$ cat config.mk
export PLATFORM = ihp-sg13g2
export DESIGN_NAME = cpu_muldiv_seq
export DESIGN_NICKNAME = d
export VERILOG_FILES = /design/src/rtl/cpu_muldiv_seq.sv
export SDC_FILE = /design/constraint.sdc
export NUM_CORES = 1
export LEC_CHECK = 0
export BUFFER_PORTS_ARGS = -buffer_cell sg13g2_buf_2
export CAP_MARGIN = 30
export CORE_ASPECT_RATIO = 0.6
export CORE_MARGIN = 17
export CORE_UTILIZATION = 30
export DETAILED_ROUTE_END_ITERATION = 8
export PLACE_DENSITY_LB_ADDON = 0.3
export SKIP_CTS_REPAIR_TIMING = 1
export SYNTH_ARGS = -nofsm -noshare
export SYNTH_HDL_FRONTEND = slang
export SYNTH_SLANG_ARGS = --single-unit
export TNS_END_PERCENT = 20
$ cat constraint.sdc
create_clock -name clk -period 3.4 [get_ports clk]
set_input_delay 0.51 -clock clk [delete_from_list [all_inputs] [get_ports clk]]
set_output_delay 0.51 -clock clk [all_outputs]
set_load 0.03 [all_outputs]
$ cat src/rtl/cpu_muldiv_seq.sv
// cpu_muldiv_seq: iterative multiply/divide sequencer beside the execute-stage ALU.
// Accepts a multi-cycle op in stage 2a, stalls stages 0a-2a while iterating one
// bit per cycle, then presents a one-cycle result pulse for the 3a register.
//
// state | meaning
// IDLE  | waiting for md__req_2a; stall follows the request combinationally
// RUN   | one shift-add / restoring-subtract step per cycle, count down to 1
// DONE  | md__valid pulse with result; always returns to IDLE
//
// Ports:
//   clk, rst_b        clock, synchronous active-low reset
//   md__req_2a        multi-cycle op present in stage 2a
//   md__op_2a         00 MULLO, 01 MULHU, 10 DIVU, 11 REMU
//   md__left_2a       multiplicand / dividend
//   md__right_2a      multiplier / divisor
//   kill_4a           abort any in-flight op
//   md__stall_2a      hold stages 0a-2a
//   md__valid         one-cycle result strobe
//   md__out           result (holds last value outside DONE)
//   md__busy          sequencer not idle
module cpu_muldiv_seq #(
  parameter int XLEN = 32
) (
  input  logic            clk,
  input  logic            rst_b,
  input  logic            md__req_2a,
  input  logic [1:0]      md__op_2a,
  input  logic [XLEN-1:0] md__left_2a,
  input  logic [XLEN-1:0] md__right_2a,
  input  logic            kill_4a,
  output logic            md__stall_2a,
  output logic            md__valid,
  output logic [XLEN-1:0] md__out,
  output logic            md__busy
);

  localparam int CW = $clog2(XLEN) + 1;

  localparam logic [1:0] S_IDLE = 2'd0;
  localparam logic [1:0] S_RUN  = 2'd1;
  localparam logic [1:0] S_DONE = 2'd2;

  logic [1:0]      state_q, state_d;
  logic [CW-1:0]   count_q, count_d;
  logic [1:0]      op_q, op_d;
  logic [XLEN-1:0] b_q, b_d;     // multiplicand or divisor
  logic [XLEN-1:0] hi_q, hi_d;   // product high half or partial remainder
  logic [XLEN-1:0] lo_q, lo_d;   // multiplier/product low half or dividend/quotient
  logic [XLEN-1:0] out_q, out_d;

  logic            accept;
  logic [XLEN:0]   mul_sum;
  logic [XLEN-1:0] mul_hi_n, mul_lo_n;
  logic [XLEN:0]   rem_shift, rem_sub;
  logic            rem_ge;
  logic [XLEN-1:0] div_hi_n, div_lo_n;

  assign accept = md__req_2a & ~kill_4a;

  // Shift-add step: carry out of the add lands in the top bit of hi after the shift.
  assign mul_sum  = {1'b0, hi_q} + {1'b0, (lo_q[0] ? b_q : '0)};
  assign mul_hi_n = mul_sum[XLEN:1];
  assign mul_lo_n = {mul_sum[0], lo_q[XLEN-1:1]};

  // Restoring divide step: dividend bits enter the remainder from the top of lo,
  // quotient bits fill lo from the bottom.
  assign rem_shift = {hi_q, lo_q[XLEN-1]};
  assign rem_sub   = rem_shift - {1'b0, b_q};
  assign rem_ge    = (rem_shift >= {1'b0, b_q});
  assign div_hi_n  = rem_ge ? rem_sub[XLEN-1:0] : rem_shift[XLEN-1:0];
  assign div_lo_n  = {lo_q[XLEN-2:0], rem_ge};

  always_comb begin
    state_d = state_q;
    count_d = count_q;
    op_d    = op_q;
    b_d     = b_q;
    hi_d    = hi_q;
    lo_d    = lo_q;
    out_d   = out_q;
    case (state_q)
      S_IDLE: begin
        if (accept) begin
          op_d    = md__op_2a;
          count_d = CW'(XLEN);
          hi_d    = '0;
          if (md__op_2a[1]) begin
            b_d  = md__right_2a;
            lo_d = md__left_2a;
          end else begin
            b_d  = md__left_2a;
            lo_d = md__right_2a;
          end
          if (md__op_2a[1] && (md__right_2a == '0)) begin
            state_d = S_DONE;
            out_d   = md__op_2a[0] ? md__left_2a : '1;
          end else begin
            state_d = S_RUN;
          end
        end
      end
      S_RUN: begin
        if (kill_4a) begin
          state_d = S_IDLE;
        end else begin
          count_d = count_q - CW'(1);
          hi_d    = op_q[1] ? div_hi_n : mul_hi_n;
          lo_d    = op_q[1] ? div_lo_n : mul_lo_n;
          if (count_q == CW'(1)) begin
            state_d = S_DONE;
            case (op_q)
              2'b00:   out_d = mul_lo_n;
              2'b01:   out_d = mul_hi_n;
              2'b10:   out_d = div_lo_n;
              default: out_d = div_hi_n;
            endcase
          end
        end
      end
      S_DONE:  state_d = S_IDLE;
      default: state_d = S_IDLE;
    endcase
  end

  always_ff @(posedge clk) begin
    if (!rst_b) begin
      state_q <= S_IDLE;
      count_q <= '0;
      op_q    <= '0;
      b_q     <= '0;
      hi_q    <= '0;
      lo_q    <= '0;
      out_q   <= '0;
    end else begin
      state_q <= state_d;
      count_q <= count_d;
      op_q    <= op_d;
      b_q     <= b_d;
      hi_q    <= hi_d;
      lo_q    <= lo_d;
      out_q   <= out_d;
    end
  end

  assign md__valid    = (state_q == S_DONE);
  assign md__busy     = (state_q != S_IDLE);
  assign md__stall_2a = (state_q == S_RUN) | ((state_q == S_IDLE) & accept);
  assign md__out      = out_q;

endmodule
After elaboration in Yosys (flattened, before gate mapping)
Cells that the tools add are included.
Widths: inputs -> output; s select.

cells by class
  add/subtract/negate cells = 3
  $lt $le $gt $ge = 1
  equality and inequality tests = 10
  multiplexer cells = 27
  bitwise logic cells = 4
  reductions and logical operators = 10

operators with widths
  operator             number
  $mux 32              15
  $pmux 32 s2          3
  $pmux 32 s3          1
  $add 32x32->33       1
  $ge 33x32->1         1
  $logic_not 32->1     1
  $sub 32x32->32       1
  $mux 6               2
  $pmux 6 s2           1
  $mux 2               4
  $ne 2x2->1 const B   4
  $eq 6x1->1 const B   1
  $sub 6x1->6 const B  1
  $reduce_and 5->1     1
  $eq 2x1->1 const B   2
  $eq 2x2->1 const B   2
  $logic_not 2->1      2
  $pmux 2 s2           1
  $reduce_and 2->1     2
  $reduce_bool 2->1    2
  $ne 3x3->1 const B   1
  $reduce_and 3->1     1
  $and 1x1->1          2
  $logic_and 1x1->1    1
  2 further kinds      2

word-level totals
  bits in registers = 138
  bits of input ports = 70
  output and inout bits = 35

Longest topological paths before layout
Gate-level depths: netlist of run 1.

  word-level depth = 6
  mapped depth = 19

Worst setup path before layout of run 1
No wires, ideal clock.

  path type = reg-to-reg
  start point = register b_q[1]
  end point = register out_q[6], in the netlist md__out[6]
  library setup time = 0.138 ns
  data arrival time = 2.101 ns
  data required time = 3.262 ns
  setup slack = 1.161 ns
  stages on the path, launching flop included = 19
  path buffers = 5
  cells stage by stage = dfrbpq_1 > buf_8 > nand2b_2 > a221oi_1 > o21ai_1 > buf_4 > a21o_1 > buf_4 > a21o_1 > buf_4 > a21o_2 > and4_2 > nor3_2 > a21oi_2 > buf_8 > nor2_1 > xnor2_1 > mux4_1 > a221oi_1

on the way
  word-level cells in the longest chain between the ends = 6
  elaborated cells between the ends (all ways) = 9

ends and longest elaborated chain
  element                                           line    RTL
  start: declaration                                46      logic [XLEN-1:0] b_q, b_d;
  start signal: assignment                          130     b_q <= '0;
  start signal: assignment                          138     b_q <= b_d;
  $sub 32x32->32 (tied with other cells)            68      assign rem_sub = rem_shift - {1'b0, b_q};
  $mux 32 / $add 32x32->33 (equally long branches)  70, 61
  $pmux 32 s3 (*)                                   111     case (op_q)
  $mux 32 (*)                                       109     if (count_q == CW'(1)) begin
  $mux 32 (*)                                       103     if (kill_4a) begin
  $pmux 32 s2 (*)                                   81      case (state_q)
  end signal: assignment                            141     out_q <= out_d;
  end: declaration                                  49      logic [XLEN-1:0] out_q, out_d;

Mark *: on every way between the ends. The rest lies on a longest branch, timed or not. The select of a mux whose other input is x is not followed.
A chain may end at the register's enable or synchronous reset.

Final worst setup path of run 1
  start point = register b_q[4]
  end point = register out_q[22], in the netlist md__out[22]

Same word-level chain as after synthesis.

==> results.json, run 1 <==
{
  "status": "finished with violations",
  "violations": "fanout limit",
  "layout-drive-gt1-share": 0.08522,
  "antenna_found_initial": 0,
  "utilization": 0.3450,
  "final_common_cell": "nor2_1",
  "drtPass1Iterations": 8,
  "grt_pass1_vias": 15470,
  "grt_max_degree": 17,
  "end_kind": "register",
  "routed_wl_mm": 77.40,
  "hold_viol": 0,
  "gp_congestion": 0.5231,
  "vias_per_cell": 6.596,
  "design_area_um2": 29100,
  "clockBufferDepth": 3,
  "layout_common_cells": "292 x nor2_1, 236 x a21oi_1, 219 x buf_1",
  "path_clk_slew_ns": 0.02,
  "ys_seq_area_frac": 0.2619,
  "syn-cell-area_um2": 25810,
  "cap_violations": 0,
  "dieArea_um2": 107800,
  "core-area_um2": 84360,
  "wl_per_cell_um": 33.15,
  "synth-seq-cells": 138,
  "critPathMaxFanout": 7,
  "yosys_warnings": 1,
  "hp-class": "register to register",
  "port_buffers": 104,
  "rows": 59,
  "diodes": 0,
  "max_freq_mhz": 331.3,
  "cts_made_buffers": 49,
  "p_leak_uw": 3.568,
  "well_tap_count": 0,
  "worstReg2RegStart": "b_q[4]",
  "initial_core_util": 0.3060,
  "drv_slew": 0,
  "ant_nets": 0,
  "drv_fanout": 1,
  "r2r_slack_ns": 0.38,
  "worstMarginPinSlew_ns": 0.5779,
  "rsz0062_at_grt": "false",
  "critical_path_class": "register to register",
  "skew_ns": 0.008934,
  "arrival_ns": 3.16,
  "relSlewSlack": 0.7695,
  "die_w_um": 412.7,
  "vias": 15400,
  "root_buffer": "buf_16",
  "syn_inst": 2067,
  "yosys.area.top_type": "dfrbpq_1",
  "cts_max_level": 5,
  "ff2ff_path_depth": 15,
  "avgSynthCellArea_um2": 12.49,
  "track_usage": 0.09192,
  "cp-start-kind": "register",
  "whs_endpoint": "md__out[21]",
  "finalCriticalPeriod_ns": 3.019,
  "critPathRequiredTime_ns": 3.54,
  "io_pins": 105,
  "synth_top_area_frac": 0.2619,
  "worstHoldStart": "md__out[21]",
  "irDropWorstVdd_mv": 28.65,
  "reg2reg_to": "md__out[22]",
  "setup_viol": 0,
  "area_growth_syn_to_layout_pct": 12.75,
  "worstHoldPathCells": 2,
  "power_uw": 6146,
  "gr-total-overflow": 0,
  "synth_flop_cell": "dfrbpq_1",
  "p_per_area_nw_per_um2": 211.2,
  "setup_tns_ns": 0,
  "clkLatencyLatePin_ns": 0.30,
  "postPlaceCellArea_um2": 26830,
  "synth_area_leaders": "dfrbpq_1 26%, a21oi_1 8.3%, nor2_1 8.2%",
  "grt_first_pass_wirelength_mm": 114.9,
  "period_share": 0.8879,
  "nets": 2397,
  "place_hpwl_mm": 63.81,
  "hold_ws_ns": 0.2907,
  "die_height_um": 261.2,
  "clock-sinks": 138,
  "cts_tree": "done",
  "drt_iter0_markers": 1026,
  "yosysUniqueCellTypes": 43,
  "drc": 0
}
-- worst max path at each step --
| stage | start | end | slack [ns] | cells past startpoint |
|---|---|---|---|---|
| 2_1_floorplan | b_q[1] | md__out[6] | 1.16 | 18 |
| 3_3_place_gp | b_q[4] | md__out[22] | 0.49 | 15 |
| 3_5_place_dp | b_q[4] | md__out[22] | 0.45 | 15 |
| 4_1_cts | b_q[4] | md__out[22] | 0.42 | 15 |
| 5_1_grt | b_q[4] | md__out[17] | 0.19 | 15 |
| 6_report | b_q[4] | md__out[22] | 0.38 | 15 |
-- report_power, final --
group	total (µW)	internal [µW]	switching (µW)
combinational	916	331	584
clock	2890	2090	794
sequential	2340	2280	53.6
-- metal layers --
| metal | routed length, µm | global-route usage | share of wire |
|---|---|---|---|
| Metal3 | 39760 | 0.1737 | 0.51 |
| Metal2 | 34530 | 0.1945 | 0.45 |
| Metal5 | 239 | 0 | 0.0031 |
| Metal4 | 2871 | 0.0006623 | 0.037 |
-- flip-flops by register name, summed over array words and instances (netlist names) --
name and count:
count_q 6, lo_q 32, hi_q 32, b_q 32, op_q 2, state_q 2
md__out 32
-- layout make-up --
| type | instances | area (µm²) |
|---|---|---|
| fill | 5657 | 55250 |
| clock inverter | 10 | 54.43 |
| tie | 138 | 1002 |
| sequential | 138 | 6760 |
| timing repair buffer | 332 | 2654 |
| clock buffer | 49 | 2223 |
| multi-input combinational | 1602 | 16050 |
| inverter | 66 | 362.9 |
-- synthesized netlist by cell type, types with 18 or more instances --
| cell | n |
|---|---|
| a21o_1 | 52 |
| a21oi_1 | 236 |
| a221oi_1 | 89 |
| a22oi_1 | 38 |
| and2_1 | 83 |
| buf_1 | 155 |
| buf_2 | 45 |
| buf_4 | 37 |
| buf_8 | 22 |
| dfrbpq_1 | 138 |
| inv_1 | 64 |
| mux2_1 | 55 |
| nand2_1 | 160 |
| nand2b_1 | 39 |
| nand3_1 | 54 |
| nand4_1 | 21 |
| nor2_1 | 292 |
| nor2b_1 | 42 |
| nor3_1 | 50 |
| nor4_1 | 18 |
| o21ai_1 | 163 |
| or2_1 | 29 |
| xnor2_1 | 79 |
| xor2_1 | 24 |
-- critical path, cell delays in order (launching register included) --
cell      delay, ns
dfrbpq_1       0.22
buf_1          0.17
a22oi_1        0.10
nor2b_1        0.10
a221oi_1       0.39
o21ai_1        0.25
o21ai_1        0.15
buf_2          0.19
a21oi_1        0.26
a21o_1         0.17
a21o_1         0.13
a21o_1         0.12
a21oi_1        0.10
xnor2_1        0.14
mux4_1         0.24
a221oi_1       0.14
-- cells by family after synthesis --
logic type | share of synthesized area
AOI/OAI and AO/OA | 0.2375
xor gates and xnor gates | 0.05792
buffers and inverters | 0.1161
DFF | 0.2619
muxes | 0.04309
other | 0.0002812
and+or+nand+nor | 0.2832
-- stage by stage --
step | std cells | worst slack (ns)
detailed placement | 2276 | 0.4544
floorplan | 2204 | 1.161
global placement | 2276 | 0.4892
global route | 2335 | 0.1917
CTS | 2335 | 0.4231
finish | 2335 | 0.3812
(Power assumes the default switching activity.)
==> run 2, diff against run 1 <==
- ABC_AREA: not set -> 1
==> run 2 against run 1 <==
Compared with the run above:
- the run still ends with fanout limit unresolved
- utilization rose by 2.8 points
- synthesized cell count fell by 11%
- register-to-register slack got worse by 0.36 ns
- total power rose by 5.9%
- largest power group unchanged
- global-route usage fell by 0.72 points
- clock skew rose by 0.00056 ns
- die area fell by 14%
==> results.json, run 2 <==
{
  "root_buffer": "buf_16",
  "p_int_uw": 4870,
  "synth_common_cells": "374 x nand2_1, 283 x a21oi_1, 220 x o21ai_1, 164 x nor2_1, 138 x dfrbpq_1",
  "layout-drive-gt1-share": 0.1440,
  "grt_pass1_vias": 13260,
  "postPlaceCellArea_um2": 23560,
  "yosys_warnings": 1,
  "rows": 54,
  "yosys.cell_count.top_type": "nand2_1",
  "vias_per_cell": 5.918,
  "critPathSlowestCell": "dfrbpq_2",
  "finalCriticalPeriod_ns": 3.382,
  "ys_seq_area_frac": 0.3087,
  "wl_per_cell_um": 27.51,
  "syn-cell-area_um2": 21900,
  "slowest_delay_ns": 0.19,
  "skew_ns": 0.009496,
  "yosysUniqueCellTypes": 37,
  "clkLatencyLatePin_ns": 0.30,
  "top_usage_layer": "Metal2",
  "synth-seq-cells": 138,
  "use_metal4": 0.0005540,
  "well_tap_count": 0,
  "core-area_um2": 71130,
  "io_pins": 105,
  "synth_flop_cell": "dfrbpq_1",
  "final_common_cell": "nand2_1",
  "track_usage": 0.08470,
  "cts_tree": "done",
  "clockBufferDepth": 3,
  "drv_fanout": 1,
  "syn_inst": 1838,
  "design_area_um2": 26550,
  "nets": 2305,
  "synth_area_leaders": "dfrbpq_1 31%, nand2_1 12%, a21oi_1 12%",
  "drt_iter0_markers": 747,
  "drtPass1Iterations": 4,
  "p_clk_frac": 0.441,
  "grt_max_degree": 17,
  "die_height_um": 243.3,
  "critical_path_class": "register to register",
  "gp_congestion": 0.4591,
  "layout_common_cells": "348 x nand2_1, 271 x a21oi_1, 226 x buf_1",
  "period_share": 0.9948,
  "drv_slew": 0,
  "globalRoutemetal3Util": 0.1559,
  "port_buffers": 104,
  "synth_top_area_frac": 0.3087,
  "cts_max_level": 5,
  "worst-path-buf-inv": 3,
  "seqPwrFrac": 0.380,
  "critPathMaxFanout": 4,
  "path_clk_slew_ns": 0.02,
  "cap_violations": 0,
  "avgSynthCellArea_um2": 11.91,
  "clock-sinks": 138,
  "switching_share": 0.2514,
  "relSlewSlack": 0.7996,
  "dieArea_um2": 93120,
  "r2r_slack_ns": 0.02,
  "arrival_ns": 3.55,
  "hp-class": "register to register",
  "max_freq_mhz": 295.7,
  "rsz0062_at_grt": "true",
  "cts_made_buffers": 49,
  "p_comb_frac": 0.179,
  "fin_cells": 2243,
  "status": "finished with violations",
  "end_kind": "register",
  "die_w_um": 382.8,
  "worstMarginPinSlew_ns": 0.5025,
  "yosys.area.top_type": "dfrbpq_1",
  "metal2_length_mm": 28.98,
  "diodes": 0,
  "vias": 13280,
  "drc": 0,
  "power_uw": 6510,
  "antenna_found_initial": 0,
  "use_metal2": 0.1845,
  "violations": "fanout limit",
  "crit_family": "simple AND/OR/NAND/NOR gates",
  "fillers": 4754,
  "setup_viol": 0,
  "critPathRequiredTime_ns": 3.57,
  "routed_wl_mm": 61.71,
  "wl_metal4_mm": 1.815,
  "place_hpwl_mm": 50.26,
  "irDropWorstVdd_mv": 17.99,
  "switchingPower_uw": 1637,
  "p_leak_uw": 2.904,
  "ant_nets": 0,
  "p_per_area_nw_per_um2": 245.2,
  "dp.cells": 2135,
  "cp-start-kind": "register",
  "area_growth_syn_to_layout_pct": 21.25,
  "hold_viol": 0,
  "gr-total-overflow": 0,
  "initial_core_util": 0.3079,
  "metal3_length_mm": 30.86,
  "grt_first_pass_wirelength_mm": 91.27
}
run 2: cell types whose count changed after synthesis, moves of 47 or more:
cell      delta
a21o_1      -50
a21oi_1     +47
a221oi_1    -67
and2_1      -75
buf_1       -62
inv_1       +63
mux2_1      -55
nand2_1    +214
nand2_2     +58
nor2_1     -128
o21ai_1     +57
xnor2_1     -55
run 2: stage by stage:
step           setup TNS [ns]  hold WS, ns    util  setup WS [ns]
2_1_floorplan               0       0.2798       -         0.5049
3_5_place_dp                0       0.2963  0.3312        0.03676
6_report                    0       0.2982  0.3733        0.01775
4_1_cts                     0       0.3030  0.3632        0.01119
5_1_grt                -6.300       0.3169  0.3733        -0.2649
3_3_place_gp                0       0.2955  0.3312        0.03700
run 2: per-layer routing:
layer	up-vias	share of wire
Metal2	6093	0.47
Metal5	-	0.00092
Metal3	322	0.50
Metal1	6856	-
Metal4	4	0.029
run 2: area by class of cell:
class / instances / area, µm² / share of cell area
Clock buffer: 49 / 2223 / 0.08371
Clock inverter: 10 / 54.43 / 0.002050
Inverter: 147 / 872.7 / 0.03287
Multi-Input combinational cell: 1411 / 12620 / 0.4753
Sequential cell: 138 / 6771 / 0.2550
Tie cell: 138 / 1002 / 0.03772
Timing Repair Buffer: 350 / 3008 / 0.1133
run 2: logic make-up (layout without fill, tap and decap cells):
| family | count (synthesis) | after routing | share of synthesized area |
|---|---|---|---|
| and+or+nand+nor | 820 | 820 | 0.3058 |
| other | 1 | 138 | 0.0003314 |
| buffers and inverters | 288 | 556 | 0.1230 |
| xor gates and xnor gates | 30 | 30 | 0.01989 |
| DFF | 138 | 138 | 0.3087 |
| AOI/OAI and AO/OA | 561 | 561 | 0.2422 |
run 2: power groups by stage:
| stage | sequential, µW | clock [µW] | combinational (µW) |
|---|---|---|---|
| 2_1_floorplan | 2480 | 0 | 752 |
| 3_3_place_gp | 2490 | 0 | 1080 |
| 3_5_place_dp | 2490 | 0 | 1090 |
| 4_1_cts | 2470 | 2890 | 1090 |
| 5_1_grt | 2490 | 2970 | 1290 |
| 6_report | 2470 | 2870 | 1170 |
run 2: worst min-delay path: cells and delay by family, from the launching register on:
kind,cells,cell delay [ns]
DFF,1,0.17
AOI/OAI and AO/OA,1,0.05
and+or+nand+nor,1,0.04
run 2: path summary, 6_finish.rpt:
path / startpoint / to / depth (start not counted)
hold reg to reg: md__out[1] / md__out[1] / 2
setup reg to reg: lo_q[0] / md__out[28] / 37
hold / removal: md__out[1] / md__out[1] / 2
setup / recovery: lo_q[0] / md__out[28] / 37
==> run 3, diff against run 2 <==
- PLACE_DENSITY_LB_ADDON: 0.3 -> not set
- clock period: 3.4 -> 3.3 ns (I/O delays scaled with it)
==> run 3 against run 2 <==
Compared with the run above:
- the flow finishes with violations (fanout limit, setup timing)
- via count increased by 2.0%
- critical path depth increased by 2
- sequential power grew 3%
- clock power is 2% higher
- global-route usage is 0.25 points lower
- total power grew 2.7%
- clock skew rose by 0.0038 ns
- utilization is 0.19 points higher
- cell area grew 0.51%
- combinational power about the same
- critical path type unchanged
==> results.json, run 3 (same netlist as run 2, synthesis figures left out) <==
{
  "status": "finished with violations",
  "violations": "fanout limit, setup timing",
  "vias": 13540,
  "postPlaceCellArea_um2": 23700,
  "cap_violations": 0,
  "dp_slack_ns": -0.09999,
  "die_w_um": 382.8,
  "arrival_ns": 3.56,
  "nets": 2314,
  "utilization": 0.3752,
  "hp-class": "register to register",
  "area_growth_syn_to_layout_pct": 21.87,
  "irDropWorstVdd_mv": 7.064,
  "whs_endpoint": "md__out[8]",
  "vias_per_cell": 6.012,
  "clkLatencyLatePin_ns": 0.30,
  "layout-drive-gt1-share": 0.1430,
  "worstHoldPathCells": 2,
  "setup_viol": 37,
  "hold_ws_ns": 0.2987,
  "reg2reg_to": "md__out[1]",
  "clockBufferDepth": 3,
  "port_buffers": 104,
  "wl_per_cell_um": 26.92,
  "metal3_length_mm": 29.62,
  "worstMarginPinSlew_ns": 0.6905,
  "final_common_cell": "nand2_1",
  "critPathRequiredTime_ns": 3.47,
  "ant_nets": 0,
  "worstReg2RegStart": "hi_q[0]",
  "initial_core_util": 0.3079,
  "gp_congestion": 0.4727,
  "period_share": 1.028,
  "worst_slack_ns": -0.09271,
  "drc": 0,
  "grt_max_degree": 17,
  "drv_slew": 0,
  "routed_wl_mm": 60.63,
  "slowest_delay_ns": 0.20,
  "ff2ff_path_depth": 39,
  "cp-start-kind": "register",
  "drtPass1Iterations": 5,
  "antenna_found_initial": 0,
  "r2r_slack_ns": -0.09,
  "track_usage": 0.08224,
  "layout_common_cells": "351 x nand2_1, 267 x a21oi_1, 235 x buf_1",
  "grt_pass1_vias": 13450,
  "p_leak_uw": 2.909,
  "design_area_um2": 26690,
  "fin_cells": 2252,
  "rows": 54,
  "p_per_area_nw_per_um2": 250.6,
  "relSlewSlack": 0.7246,
  "well_tap_count": 0,
  "path_common_cell": "nand2_2",
  "critPathMaxFanout": 8,
  "core-area_um2": 71130,
  "dp.cells": 2153,
  "hold_viol": 0,
  "path_clk_slew_ns": 0.02,
  "end_kind": "register",
  "finalCriticalPeriod_ns": 3.393,
  "worstHoldStart": "md__out[8]",
  "dieArea_um2": 93120,
  "cts_max_level": 5,
  "die_height_um": 243.3,
  "rsz0062_at_grt": "true",
  "gr-total-overflow": 0,
  "max_freq_mhz": 294.8,
  "grt_first_pass_wirelength_mm": 90.04,
  "io_pins": 105,
  "cts_tree": "done",
  "wl_metal4_mm": 3.074,
  "drv_fanout": 1,
  "diodes": 0,
  "top_layer_used": "Metal5",
  "drt_iter0_markers": 813,
  "root_buffer": "buf_16",
  "place_hpwl_mm": 48.99,
  "skew_ns": 0.01330,
  "critical_path_class": "register to register",
  "cts_made_buffers": 49,
  "critPathSlowestCell": "dfrbpq_2",
  "metal2_length_mm": 27.84,
  "clock-sinks": 138
}
==> run 3: cell count changes in the layout (fill, tap and decap cells not counted), sizes merged <==
cell / delta
buf: +9
==> run 3: per-layer routing <==
metal / track usage / vias up
Metal1: - / 6879
Metal2: 0.1801 / 6187
Metal5: 0.00003622 / -
Metal4: 0.003509 / 15
Metal3: 0.1486 / 459
==> run 3: how the worst max path moves through the flow <==
stage | from | end | slack (ns)
floorplan | hi_q[1] | md__out[0] | 0.40
global placement | lo_q[31] | md__out[16] | -0.09
detailed placement | hi_q[0] | md__out[16] | -0.1
CTS | hi_q[0] | md__out[16] | -0.15
global route | lo_q[0] | hi_q[30] | -0.36
finish | hi_q[0] | md__out[1] | -0.09
==> run 3: critical path: cells and delay by family, from the launching register on <==
kind | cells | cell delay, ns
simple gates | 30 | 2.25
buf+inv | 4 | 0.30
flops | 1 | 0.20
compound gates | 5 | 0.48
==> run 3: area by class of cell <==
class	count	area (µm²)
inverter	147	872.7
timing repair buffer	359	3133
fill	4716	44450
sequential	138	6770
clock inverter	10	54.43
multi-input combinational	1411	12630
clock buffer	49	2223
tie	138	1002
==> run 3: through the flow <==
stage                     TNS (ns)  power (µW)
after floorplan                  0        3329
after global placement     -0.3142        3661
after detailed placement   -0.6637        3675
after CTS                   -1.922        6613
after global routing        -16.06        6911
final                       -1.853        6687
==> run 3: report_power, final <==
group / switching [µW] / internal [µW] / total (µW)
combinational: 797 / 403 / 1200
clock: 777 / 2160 / 2940
sequential: 89.7 / 2460 / 2550
total: 1660 / 5020 / 6690
